## config.mk

```make
export PLATFORM = asap7
export DESIGN_NAME = mcu_multicycle
export DESIGN_NICKNAME = d
export VERILOG_FILES = /design/src/rtl/mcu_multicycle.sv
export SDC_FILE = /design/constraint.sdc
export NUM_CORES = 1
export LEC_CHECK = 0
export BUFFER_PORTS_ARGS = -buffer_cell BUFx3_ASAP7_75t_R
export CAP_MARGIN = 25
export CORE_MARGIN = 2
export CORE_UTILIZATION = 50
export CORNER = WC
export DETAILED_ROUTE_END_ITERATION = 8
export GPL_ROUTABILITY_DRIVEN = 0
export PLACE_DENSITY = 0.76
export SYNTH_ARGS = -nofsm -noshare
export SYNTH_HDL_FRONTEND = slang
export SYNTH_SLANG_ARGS = --single-unit
```

## constraint.sdc

```tcl
# times in ps, capacitances in fF
create_clock -name clk -period 610 [get_ports clk]
set_input_delay 61 -clock clk [delete_from_list [all_inputs] [get_ports clk]]
set_output_delay 61 -clock clk [all_outputs]
set_load 1 [all_outputs]
```

## src/rtl/mcu_multicycle.sv

```systemverilog
// Multi-cycle main control unit: Moore FSM sequencing MIPS instructions over a
// shared ready-handshake memory port, with a memory-wait watchdog.
//
// state    | meaning
// FETCH    | read instruction at PC; load IR and PC+4 when memory is ready
// DECODE   | latch opcode, precompute branch target
// MEM_ADDR | compute load/store effective address
// MEM_RD   | data read, wait for memory
// MEM_WB   | write loaded data to rt
// MEM_WR   | data write, wait for memory
// EXEC     | ALU operation for R-type / immediate / LUI
// ALU_WB   | write ALU result to rd (R-type) or rt
// BRANCH   | compare operands, conditional PC write with branch target
// JUMP     | PC <- jump target
// JAL_WB   | $31 <- PC, PC <- jump target
// FAULT    | watchdog expiry or illegal opcode, held until reset
module mcu_multicycle #(
  parameter int ALUOP_W = 4,
  parameter int TMO_W   = 8,
  parameter int TMO_MAX = 200
) (
  input  logic               clk,
  input  logic               rst,
  input  logic [5:0]         op_code,
  input  logic               mem_ready,
  output logic               PCWr,
  output logic               PCWrCond,
  output logic [1:0]         PCSrc,
  output logic               IorD,
  output logic               IRWr,
  output logic               MemRd,
  output logic               MemWr,
  output logic               MemtoReg,
  output logic [1:0]         RegDst,
  output logic               RegWr,
  output logic               RegPCWr,
  output logic               ALUSrcA,
  output logic [1:0]         ALUSrcB,
  output logic [ALUOP_W-1:0] ALUOp,
  output logic               sigext_high,
  output logic               fault,
  output logic [3:0]         state_o
);

  localparam logic [ALUOP_W-1:0] ALU_ADD  = ALUOP_W'(0);
  localparam logic [ALUOP_W-1:0] ALU_ADDU = ALUOP_W'(1);
  localparam logic [ALUOP_W-1:0] ALU_SUB  = ALUOP_W'(2);
  localparam logic [ALUOP_W-1:0] ALU_AND  = ALUOP_W'(3);
  localparam logic [ALUOP_W-1:0] ALU_OR   = ALUOP_W'(4);
  localparam logic [ALUOP_W-1:0] ALU_XOR  = ALUOP_W'(5);
  localparam logic [ALUOP_W-1:0] ALU_SLT  = ALUOP_W'(6);
  localparam logic [ALUOP_W-1:0] ALU_SLTU = ALUOP_W'(7);
  localparam logic [ALUOP_W-1:0] ALU_R    = ALUOP_W'(8);

  localparam logic [5:0] OP_RR    = 6'b000000;
  localparam logic [5:0] OP_ADDI  = 6'b001000;
  localparam logic [5:0] OP_ADDIU = 6'b001001;
  localparam logic [5:0] OP_SLTI  = 6'b001010;
  localparam logic [5:0] OP_SLTIU = 6'b001011;
  localparam logic [5:0] OP_ANDI  = 6'b001100;
  localparam logic [5:0] OP_ORI   = 6'b001101;
  localparam logic [5:0] OP_XORI  = 6'b001110;
  localparam logic [5:0] OP_LUI   = 6'b001111;
  localparam logic [5:0] OP_SW    = 6'b101011;

  localparam logic [TMO_W-1:0] TMO_LIMIT = TMO_W'(TMO_MAX);

  typedef enum logic [3:0] {
    S_FETCH    = 4'd0,
    S_DECODE   = 4'd1,
    S_MEM_ADDR = 4'd2,
    S_MEM_RD   = 4'd3,
    S_MEM_WB   = 4'd4,
    S_MEM_WR   = 4'd5,
    S_EXEC     = 4'd6,
    S_ALU_WB   = 4'd7,
    S_BRANCH   = 4'd8,
    S_JUMP     = 4'd9,
    S_JAL_WB   = 4'd10,
    S_FAULT    = 4'd11
  } state_t;

  state_t           state;
  state_t           state_nx;
  logic [5:0]       op_q;
  logic [TMO_W-1:0] tmo;
  logic [TMO_W-1:0] tmo_nx;
  logic             wait_st;
  logic             tmo_hit;

  always_ff @(posedge clk or posedge rst) begin
    if (rst) begin
      state <= S_FETCH;
      op_q  <= 6'b000000;
      tmo   <= '0;
    end else begin
      state <= state_nx;
      tmo   <= tmo_nx;
      if (state == S_DECODE) begin
        op_q <= op_code;
      end
    end
  end

  assign wait_st = (state == S_FETCH) || (state == S_MEM_RD) || (state == S_MEM_WR);
  assign tmo_hit = (tmo == TMO_LIMIT);

  always_comb begin
    state_nx = state;
    case (state)
      S_FETCH: begin
        if (mem_ready)    state_nx = S_DECODE;
        else if (tmo_hit) state_nx = S_FAULT;
      end
      S_DECODE: begin
        casez (op_code)
          6'b100011, 6'b101011: state_nx = S_MEM_ADDR;
          6'b000000, 6'b001???: state_nx = S_EXEC;
          6'b0001??, 6'b000001: state_nx = S_BRANCH;
          6'b000010:            state_nx = S_JUMP;
          6'b000011:            state_nx = S_JAL_WB;
          default:              state_nx = S_FAULT;
        endcase
      end
      S_MEM_ADDR: state_nx = (op_q == OP_SW) ? S_MEM_WR : S_MEM_RD;
      S_MEM_RD: begin
        if (mem_ready)    state_nx = S_MEM_WB;
        else if (tmo_hit) state_nx = S_FAULT;
      end
      S_MEM_WR: begin
        if (mem_ready)    state_nx = S_FETCH;
        else if (tmo_hit) state_nx = S_FAULT;
      end
      S_MEM_WB, S_ALU_WB, S_BRANCH, S_JUMP, S_JAL_WB: state_nx = S_FETCH;
      S_EXEC:  state_nx = S_ALU_WB;
      S_FAULT: state_nx = S_FAULT;
      default: state_nx = S_FAULT;
    endcase
  end

  // Any state change is an entry into a new phase, so the watchdog restarts;
  // it only runs while a memory wait state is stalled.
  always_comb begin
    tmo_nx = tmo;
    if (state_nx != state) begin
      tmo_nx = '0;
    end else if (wait_st && !mem_ready && !tmo_hit) begin
      tmo_nx = tmo + TMO_W'(1);
    end
  end

  always_comb begin
    PCWr        = 1'b0;
    PCWrCond    = 1'b0;
    PCSrc       = 2'b00;
    IorD        = 1'b0;
    IRWr        = 1'b0;
    MemRd       = 1'b0;
    MemWr       = 1'b0;
    MemtoReg    = 1'b0;
    RegDst      = 2'b00;
    RegWr       = 1'b0;
    RegPCWr     = 1'b0;
    ALUSrcA     = 1'b0;
    ALUSrcB     = 2'b00;
    ALUOp       = ALU_ADD;
    sigext_high = 1'b0;
    fault       = 1'b0;
    // Holding reset forces every control output low, including the FETCH read.
    if (!rst) begin
      case (state)
        S_FETCH: begin
          MemRd   = 1'b1;
          ALUSrcB = 2'b01;
          if (mem_ready) begin
            IRWr = 1'b1;
            PCWr = 1'b1;
          end
        end
        S_DECODE: begin
          ALUSrcB = 2'b11;
        end
        S_MEM_ADDR: begin
          ALUSrcA = 1'b1;
          ALUSrcB = 2'b10;
        end
        S_MEM_RD: begin
          MemRd = 1'b1;
          IorD  = 1'b1;
        end
        S_MEM_WB: begin
          RegWr    = 1'b1;
          MemtoReg = 1'b1;
        end
        S_MEM_WR: begin
          MemWr = 1'b1;
          IorD  = 1'b1;
        end
        S_EXEC: begin
          ALUSrcA = 1'b1;
          if (op_q == OP_RR) begin
            ALUOp = ALU_R;
          end else begin
            ALUSrcB = 2'b10;
            case (op_q)
              OP_ADDI:  ALUOp = ALU_ADD;
              OP_ADDIU: ALUOp = ALU_ADDU;
              OP_SLTI:  ALUOp = ALU_SLT;
              OP_SLTIU: ALUOp = ALU_SLTU;
              OP_ANDI:  ALUOp = ALU_AND;
              OP_ORI:   ALUOp = ALU_OR;
              OP_XORI:  ALUOp = ALU_XOR;
              default:  ALUOp = ALU_ADD;
            endcase
            sigext_high = (op_q == OP_LUI);
          end
        end
        S_ALU_WB: begin
          RegWr       = 1'b1;
          RegDst      = (op_q == OP_RR) ? 2'b01 : 2'b00;
          sigext_high = (op_q == OP_LUI);
        end
        S_BRANCH: begin
          ALUSrcA  = 1'b1;
          ALUOp    = ALU_SUB;
          PCWrCond = 1'b1;
          PCSrc    = 2'b01;
        end
        S_JUMP: begin
          PCWr  = 1'b1;
          PCSrc = 2'b10;
        end
        S_JAL_WB: begin
          RegWr   = 1'b1;
          RegDst  = 2'b11;
          RegPCWr = 1'b1;
          PCWr    = 1'b1;
          PCSrc   = 2'b10;
        end
        S_FAULT: begin
          fault = 1'b1;
        end
        default: begin
          fault = 1'b1;
        end
      endcase
    end
  end

  assign state_o = state;

endmodule

```

======== Word-level counts from Yosys, hierarchy flattened ========
Index checks and enable logic that the tools add are counted.
word-level totals
  logic and storage cells ................. 98
  bits in read-only memories .............. 0
  flip-flop bits (word level) ............. 18
  output and inout port bits .............. 26
  latch bits .............................. 0
  RAM bits ................................ 0
  memories ................................ 0
operators by class
  multiplexer cells ....................... 47
  divide/modulo/power cells ............... 0
  shift operators ......................... 0
  equality and inequality tests ........... 27
  bitwise operators ....................... 0
  reductions and logical operators ........ 20
  $add $sub $neg .......................... 1
  $lt $le $gt $ge ......................... 0
  $mul .................................... 0
operators with widths
  kind                 count
  $eq 6x4->1 const B   7
  $pmux 4 s7           1
  $mux 1               25
  $mux 4               6
  $pmux 4 s5           1
  $eq 6x6->1 const B   3
  $pmux 3 s6           1
  $eq 4x3->1 const B   4
  $mux 8               2
  $eq 4x4->1 const B   3
  $eq 6x2->1 const B   2
  $logic_not 6->1      2
  $reduce_or 2->1      6
  $reduce_or 11->1     1
  $add 8x1->8 const B  1
  $eq 4x1->1 const B   2
  $eq 4x2->1 const B   2
  $eq 8x8->1 const B   1
  $mux 2               4
  $pmux 2 s2           2
  $pmux 2 s4           1
  $pmux 4 s2           1
  $eq 6x1->1 const B   1
  $reduce_or 3->1      2
  other kinds (10)     14

======== Logic depth before layout (Yosys ltp) ========
Gate-level depths: netlist of the first run.
  depth after elaboration ................. 7
  depth in mapped cells ................... 8
  depth with buffers taken out ............ 6

======== Worst setup path after synthesis of the first run ========
Ideal clock, no wire load.
  path kind ............................... reg2reg
  start point ............................. reg state[0], in the netlist state_o[0]
  end point ............................... reg tmo[4]
  period minus slack after synthesis ...... 475.0 ps
  arrival time ............................ 437.8 ps
  data required time ...................... 572.8 ps
  setup slack ............................. 135.0 ps
  cell stages (with the launch flop) ...... 7
  path through ............................ DFFASRHQNx1 INVx4 AND4x2 AND4x1 OR4x1 AND4x2 AND5x1
between the ends
  longest elaborated chain between the ends .. 6
  elaborated cells between the ends (all ways) .. 24
ends and longest elaborated chain
  what                                                            RTL line  source
  start, declared                                                 83        state_t state;
  start signal, assigned                                          97        state <= state_nx;
  parallel branches: the longest is 6 deep, another holds $mux 8  --
  end signal, assigned                                            98        tmo <= tmo_nx;
  end, declared                                                   86        logic [TMO_W-1:0] tmo;
Parallel ways; which one is timed is not known.
A chain may end at the register's enable or synchronous reset.

======== Worst setup path in the final report of the first run ========
  start point ............................. reg state[1], in the netlist state_o[1]
  end point ............................... out ALUOp[1]
between the ends
  longest elaborated chain between the ends .. 3
  elaborated cells between the ends (all ways) .. 4
ends and longest elaborated chain
  what                                             RTL line  source
  $eq 4x4->1 / $eq 4x3->1 (equally long branches)  171       case (state)
  $pmux 4 s2 *                                     171
  $mux 4 *                                         170       if (!rst) begin
  end, declared                                    39        output logic [ALUOP_W-1:0] ALUOp,
Every way passes the cells marked *; elsewhere a longest branch is shown, timed or not.

==> flow_summary.json, run 1 <==
{
  "p_leak_nw": 350,
  "seq_area_frac_synth": 0.272,
  "port_buffers": 34,
  "clk_transition_reported_paths_ps": 48,
  "insertion_delay_ps": 68,
  "cp_max_fo": 13,
  "synth_cells": 206,
  "drive_gt1_frac": 0.399,
  "initial_core_util": 0.529,
  "fin_util": 0.634,
  "cts_root_buffer": "BUFx2",
  "setup_viol": 0,
  "synthMostInstantiatedCell": "INVx1",
  "power_density_nw_per_um2": 7820,
  "syn_avg_cell_area_um2": 0.122,
  "grt_pass1_vias": 1801,
  "whs_path_depth": 2,
  "synthTopCellsByCount": "INVx1 (21), DFFASRHQNx1 (18), NAND2x1 (16)",
  "status": "finished, final reports clean",
  "grt_pass1_wl_um": 872,
  "post-cts-setup-buffers": 0,
  "drt_iter0_markers": 55,
  "drt_wl_total_um": 548,
  "fin_nets": 268,
  "yosysWarnings": 1,
  "ctsResizeCount": 0,
  "hold_violations": 0,
  "cts_buffer_depth": 2,
  "grt-ovfl-total": 0,
  "yosysTopAreaCell": "DFFASRHQNx1",
  "place_inst": 303,
  "cts_tree": "built",
  "io_pins": 35,
  "fin_crit_sh": 0.934,
  "rsz0062_at_grt": "no",
  "drc": 0,
  "grt_max_degree": 15,
  "finalNonFillerCells": 308,
  "crit_top_cell": "OR2x2",
  "yosysTopAreaCellShare": 0.272,
  "track_usage": 0.0531,
  "crit_type": "reg -> out",
  "dp_hpwl_um": 433,
  "vias": 2061,
  "htree_levels": 1,
  "antenna_cells": 0,
  "dieWidth_um": 11.1,
  "max_freq_mhz": 1750,
  "clock-sinks": 18,
  "maxSlewViolCount": 0,
  "synth-main-ff-cell": "DFFASRHQNx1",
  "cp_cell_sequence": "BUFx2, OR2x2, OR2x2, OR4x1, INVx1, AO21x1, BUFx3",
  "slowest_stage": "DFFASRHQNx1",
  "critPathArrivalTime_ps": 509,
  "tightestPinTransition_ps": 183,
  "r2r_cells": 6,
  "relSlewSlack": 0.427,
  "slowest_delay_ps": 121,
  "synth_area_leaders": "DFFASRHQNx1 (27%), NAND2x1 (5.6%), OR3x1 (5.2%)",
  "cts_inserted_buffers": 3,
  "synth_cell_type_count": 37,
  "tns_ps": 0,
  "core_area_um2": 47.4,
  "routedWlPerCell_um": 1.78,
  "worst_hold_path_type": "in -> reg",
  "max_cap_violations": 0,
  "ir_worst_vdd_mv": 2.43,
  "cp-end-kind": "output port",
  "cts_hold_buffers": 0,
  "synth_seq_cells": 18,
  "vias_per_cell": 6.69,
  "netlist_area_um2": 25.0,
  "fin_worst_skew_ps": 6.58,
  "finalCriticalPeriod_ps": 570,
  "die-area_um2": 123,
  "crit_required_ps": 549,
  "syn_to_final_growth_pct": 20.0,
  "synth-async-reset-ratio": 1.00,
  "fp-row-count": 25,
  "detail-route-antenna-nets": 0,
  "die_y_um": 11.1,
  "startpoint_type": "flip-flop",
  "drtPass1Iterations": 4
}
[placed cells by master (no fill, tap or decap), drive strengths merged, types with 9 or more instances in the layout]
| cell | count |
|---|---|
| OR3 | 15 |
| OR2 | 13 |
| NAND2 | 17 |
| DFFASRHQN | 18 |
| NOR2 | 12 |
| AND4 | 13 |
| AO21 | 10 |
| BUF | 48 |
| OR4 | 9 |
| OA21 | 11 |
| INV | 25 |
| TIEHI | 18 |
[flip-flops by register name, indices dropped and copies added (netlist names)]
signal,count
op_q,6
tmo,8
state_o,4
[final cells by class]
cell class	count	area [um2]
timing repair buffer	44	3.70
tie	18	0.787
tap	50	1.46
inverter	25	1.20
fill	271	17.3
multi-input combinational	149	15.7
sequential	18	6.82
clock buffer	4	0.394
[path summary, 6_finish.rpt]
| path | to | startpoint | slack, ps |
|---|---|---|---|
| worst max-delay path | ALUOp[1] | state_o[1]$_DFF_PP0_ | 40 |
| worst min-delay path | op_q[3]$_DFFE_PP0P_ | op_code[3] | 20 |
| worst max register to register | tmo[4]$_DFFE_PP0P_ | state_o[0]$_DFF_PP0_ | 84 |
| worst min register to register | op_q[4]$_DFFE_PP0P_ | op_q[4]$_DFFE_PP0P_ | 115 |
| max in group asynchronous | tmo[1]$_DFFE_PP0P_ | rst | 447 |
| min in group asynchronous | state_o[3]$_DFF_PP0_ | rst | 30 |
[critical path: cells and delay by family (launching register included)]
kind                   cells  cell delay, ps
buffers and inverters      3             116
AO/OA/AOI/OAI              1              28
flip-flops                 1             121
AND/OR/NAND/NOR            3             176
[where the power goes]
group	leakage [nW]	switching [mW]	internal [mW]
logic	304	0.0834	0.0816
clock network	6.13	0.00871	0.00826
registers	39.4	0.0174	0.0353
total	350	0.110	0.125
[metrics by stage]
step	worst slack (ps)	instance area, um2	hold WS, ps	total power, mW
after floorplan	135	25.8	75.8	0.192
after global placement	90.8	29.6	103	0.217
after detailed placement	91.5	29.6	102	0.217
after CTS	10.2	30.0	20.1	0.234
after global routing	26.9	30.1	18.9	0.245
final	40.1	30.1	20.4	0.235
[logic make-up (layout without fill, tap and decap cells)]
| family | Yosys count | after routing | share of synthesized area |
|---|---|---|---|
| and+or+nand+nor | 104 | 104 | 0.410 |
| xor gates and xnor gates | 10 | 10 | 0.0646 |
| other | 1 | 18 | 0.00175 |
| AOI/OAI and AO/OA | 35 | 35 | 0.152 |
| buffers and inverters | 38 | 73 | 0.0990 |
| DFF | 18 | 18 | 0.272 |
[per-layer routing]
metal,global-route usage,vias to the layer above,routed length (um)
M6,0,0,0
M5,0.0101,0,10
M2,0.136,1113,247
M3,0.0959,134,239
M7,0,-,0
M1,-,799,-
M4,0.0153,15,51
(Power assumes the default switching activity.)
==> run 2: changes to the inputs <==
CORE_MARGIN = 1   (was 2)
==> run 2 against run 1 <==
Clock power decreased by 29%; maximum frequency shrank 2.7%; utilization shrank 0.37 points; sequential power rose by 2%; register-to-register slack better by 2 ps.
==> flow_summary.json, run 2 (synthesized netlist as in run 1, its figures left out) <==
{
  "status": "finished, final reports clean",
  "die-area_um2": 82.4,
  "fp-row-count": 25,
  "tns_ps": 0,
  "port_buffers": 34,
  "cts_hold_buffers": 0,
  "die_y_um": 9.08,
  "dieWidth_um": 9.08,
  "htree_levels": 1,
  "layout_common_cells": "BUFx3 (34), INVx1 (21), DFFASRHQNx1 (18), TIEHIx1 (18), NAND2x1 (16)",
  "ctsResizeCount": 0,
  "cts_inserted_buffers": 3,
  "crit_top_cell": "OR2x2",
  "drt_wl_total_um": 504,
  "cts_tree": "built",
  "setup_viol": 0,
  "tightestPinTransition_ps": 174,
  "final_common_cell": "BUFx3",
  "critPathArrivalTime_ps": 525,
  "power_density_nw_per_um2": 7670,
  "clock-sinks": 18,
  "vias": 1981,
  "routedWlPerCell_um": 1.64,
  "multi_input_area_um2": 15.7,
  "cts_root_buffer": "BUFx2",
  "initial_core_util": 0.529,
  "fin_crit_sh": 0.960,
  "cts_buffer_depth": 2,
  "place_inst": 304,
  "fin_nets": 268,
  "fin_worst_skew_ps": 5.69,
  "max_cap_violations": 0,
  "p_leak_nw": 347,
  "cp_cell_sequence": "BUFx2, OR2x2, OR2x2, OR4x1, INVx1, AO21x1, BUFx3",
  "drc": 0,
  "slowest_delay_ps": 146,
  "max_freq_mhz": 1710,
  "insertion_delay_ps": 65,
  "vias_per_cell": 6.45,
  "finalNonFillerCells": 307,
  "post-cts-setup-buffers": 0,
  "core_area_um2": 47.4,
  "drive_gt1_frac": 0.397,
  "grt_pass1_wl_um": 808,
  "antenna_cells": 0,
  "crit_required_ps": 549,
  "largest-register": "tmo",
  "startpoint_type": "flip-flop",
  "grt_pass1_vias": 1807,
  "io_pins": 35,
  "cp_max_fo": 8,
  "relSlewSlack": 0.456,
  "largest_register_ffs": 8,
  "clk_transition_reported_paths_ps": 45,
  "ir_worst_vdd_mv": 1.78,
  "m2_length_um": 203,
  "syn_to_final_growth_pct": 19.3,
  "hold_violations": 0,
  "maxSlewViolCount": 0,
  "seqCellArea_um2": 6.82,
  "grt_max_degree": 13,
  "track_usage": 0.0760,
  "crit_type": "reg -> out",
  "routed-wl-m4_um": 45,
  "route.m3.wl_um": 242,
  "drtPass1Iterations": 3,
  "finalCriticalPeriod_ps": 586,
  "rsz0062_at_grt": "no",
  "nFillCells": 277,
  "slowest_stage": "DFFASRHQNx1",
  "drt_iter0_markers": 41,
  "grt-ovfl-total": 0,
  "dp_hpwl_um": 410,
  "detail-route-antenna-nets": 0,
  "worst_hold_path_type": "in -> reg",
  "cp-end-kind": "output port"
}
==> run 2: routing by layer <==
| metal | GRT usage | part of all wire |
|---|---|---|
| M4 | 0.0196 | 0.089 |
| M5 | 0.0227 | 0.024 |
| M3 | 0.153 | 0.48 |
| M2 | 0.173 | 0.40 |
| M6 | 0 | 0 |
| M7 | 0 | 0 |
==> run 2: worst paths after layout <==
path	cells past startpoint	to	slack (ps)	from
setup reg to reg	6	tmo[5]$_DFFE_PP0P_	86	state_o[0]$_DFF_PP0_
min in group asynchronous	2	state_o[3]$_DFF_PP0_	29	rst
hold / removal	2	op_q[3]$_DFFE_PP0P_	23	op_code[3]
max in group asynchronous	3	tmo[1]$_DFFE_PP0P_	448	rst
setup / recovery	7	ALUOp[1]	24	state_o[1]$_DFF_PP0_
hold reg to reg	2	op_q[4]$_DFFE_PP0P_	110	op_q[4]$_DFFE_PP0P_
==> run 2: cell type report <==
| class | count | area share |
|---|---|---|
| repair buffers | 44 | 0.124 |
| inverters | 25 | 0.0400 |
| multi-input cells | 149 | 0.525 |
| tie cells | 18 | 0.0263 |
| well taps | 50 | 0.0488 |
| clock buffers | 3 | 0.00732 |
| flip-flops and latches | 18 | 0.228 |
==> run 2: power breakdown <==
group | total [mW] | switching, mW | internal (mW)
clock | 0.0120 | 0.00800 | 0.00399
combinational | 0.164 | 0.0816 | 0.0816
sequential | 0.0537 | 0.0184 | 0.0353
total | 0.229 | 0.108 | 0.121
==> run 2: critical path, delay by kind of cell, from the launching register on <==
kind	cells	cell delay, ps
simple gates	3	172
flops	1	146
buf+inv	3	113
compound gates	1	28
==> run 2: metrics by stage <==
| step | instance area (um2) | total power, mW | setup slack [ps] | utilization | hold slack, ps |
|---|---|---|---|---|---|
| after floorplan | 25.8 | 0.192 | 135 | - | 75.8 |
| after global placement | 29.7 | 0.216 | 95.6 | 0.626 | 103 |
| after detailed placement | 29.7 | 0.217 | 88.1 | 0.626 | 103 |
| after CTS | 29.9 | 0.229 | 23.4 | 0.631 | 22.8 |
| after global routing | 29.9 | 0.238 | 9.82 | 0.631 | 19.3 |
| final | 29.9 | 0.229 | 24.1 | 0.631 | 23.5 |
==> run 3: changes to the inputs <==
REMOVE_ABC_BUFFERS = 1   (was default)
==> run 3 against run 2 <==
Sequential power rose by 2%; critical path depth is 1 lower; final area up 0.15%; die area stayed put; clock skew is 0.54 ps higher; global-route usage grew 0.34 points; register-to-register slack worse by 8 ps; first-iteration DRC count grew 9.8%; non-clock buffer count fell by 2; flip-flop and latch count did not move; combinational power is essentially flat; critical path type unchanged; largest cell class unchanged.
==> flow_summary.json, run 3 (synthesized netlist as in run 1, its figures left out) <==
{
  "status": "finished, final reports clean",
  "maxSlewViolCount": 0,
  "ctsResizeCount": 0,
  "route.m3.wl_um": 224,
  "power_density_nw_per_um2": 7810,
  "cts_tree": "built",
  "post-cts-setup-buffers": 0,
  "startpoint_type": "flip-flop",
  "fin_ws_ps": 48.7,
  "drive_gt1_frac": 0.395,
  "layout_common_cells": "BUFx3 (35), INVx1 (21), DFFASRHQNx1 (18), TIEHIx1 (18), NAND2x1 (16)",
  "p_leak_nw": 348,
  "fin_util": 0.632,
  "max_freq_mhz": 1780,
  "cp_max_fo": 13,
  "antenna_cells": 0,
  "tns_ps": 0,
  "largest-register": "tmo",
  "vias_per_cell": 6.75,
  "fin_nets": 266,
  "grt-ovfl-total": 0,
  "cts_buffer_depth": 2,
  "worst_hold_path_type": "in -> reg",
  "vias": 2064,
  "critPathArrivalTime_ps": 500,
  "die_y_um": 9.08,
  "nFillCells": 263,
  "syn_to_final_growth_pct": 19.5,
  "grt_max_degree": 19,
  "port_buffers": 34,
  "die-area_um2": 82.4,
  "max_cap_violations": 0,
  "track_usage": 0.0795,
  "largest_register_ffs": 8,
  "hold_ws_ps": 20.6,
  "fp-row-count": 25,
  "io_pins": 35,
  "final_common_cell": "BUFx3",
  "crit_type": "reg -> out",
  "m2_length_um": 212,
  "dp_hpwl_um": 412,
  "multi_input_area_um2": 15.7,
  "crit_required_ps": 549,
  "hold_violations": 0,
  "final_area_um2": 29.9,
  "cts_root_buffer": "BUFx2",
  "cts_hold_buffers": 0,
  "insertion_delay_ps": 68,
  "detail-route-antenna-nets": 0,
  "clock-sinks": 18,
  "seqCellArea_um2": 6.82,
  "drtPass1Iterations": 4,
  "fin_worst_skew_ps": 6.22,
  "place_ws_ps": 82.3,
  "drt_wl_total_um": 512,
  "core_area_um2": 47.4,
  "finalCriticalPeriod_ps": 561,
  "dieWidth_um": 9.08,
  "routed-wl-m4_um": 62,
  "initial_core_util": 0.529,
  "clk_transition_reported_paths_ps": 49,
  "fin_crit_sh": 0.920,
  "cts_inserted_buffers": 3,
  "htree_levels": 1,
  "grt_pass1_wl_um": 822,
  "setup_viol": 0,
  "routedWlPerCell_um": 1.67,
  "relSlewSlack": 0.432,
  "dpl_cell_area_um2": 29.5,
  "grt_pass1_vias": 1783,
  "drt_iter0_markers": 45,
  "drc": 0,
  "rsz0062_at_grt": "no",
  "cp-end-kind": "output port",
  "tightestPinTransition_ps": 182,
  "ir_worst_vdd_mv": 2.30
}
-- run 3: cell count changes in the layout (fill, tap and decap cells not counted), sizes merged --
cell	change
BUF	-1
-- run 3: final timing paths --
check                      depth (start not counted)                   end                  from  slack (ps)
min in group asynchronous                          2    tmo[7]$_DFFE_PP0P_                   rst          23
hold reg to reg                                    2   op_q[4]$_DFFE_PP0P_   op_q[4]$_DFFE_PP0P_         116
setup reg to reg                                   6    tmo[4]$_DFFE_PP0P_  state_o[0]$_DFF_PP0_          78
hold / removal                                     2   op_q[3]$_DFFE_PP0P_            op_code[3]          21
setup / recovery                                   6              ALUOp[1]  state_o[1]$_DFF_PP0_          49
max in group asynchronous                          3  state_o[3]$_DFF_PP0_                   rst         456
-- run 3: metrics by stage --
| stage | power, mW | instances |
|---|---|---|
| 6_report | 0.234 | 306 |
| 5_1_grt | 0.242 | 306 |
| 4_1_cts | 0.233 | 306 |
| 3_5_place_dp | 0.216 | 302 |
| 3_3_place_gp | 0.215 | 302 |
| 2_1_floorplan | 0.181 | 210 |
-- run 3: worst max-delay path, stage by stage (launching register included) --
cell and delay (ps):
DFFASRHQNx1 169, OR2x2 66, OR2x2 47, OR4x1 77, INVx1 20, AO21x1 28, BUFx3 25
-- run 3: power by group --
part	switching [mW]	leakage, nW	internal, mW
clock network	0.00872	6.13	0.00826
registers	0.0193	39.4	0.0353
logic	0.0810	303	0.0809
-- run 3: layer usage --
metal,part of all wire,vias to the layer above,track usage
M7,0,-,0
M6,0,0,0
M5,0.023,0,0.0206
M4,0.12,19,0.0238
M3,0.44,142,0.143
M2,0.41,1108,0.201
M1,-,795,-
-- run 3: area by class of cell --
cell class	instances	area share
Clock buffer	4	0.0132
Sequential cell	18	0.228
Inverter	25	0.0399
Multi-Input combinational cell	149	0.525
Timing Repair Buffer	42	0.119
Tap cell	50	0.0487
Tie cell	18	0.0263
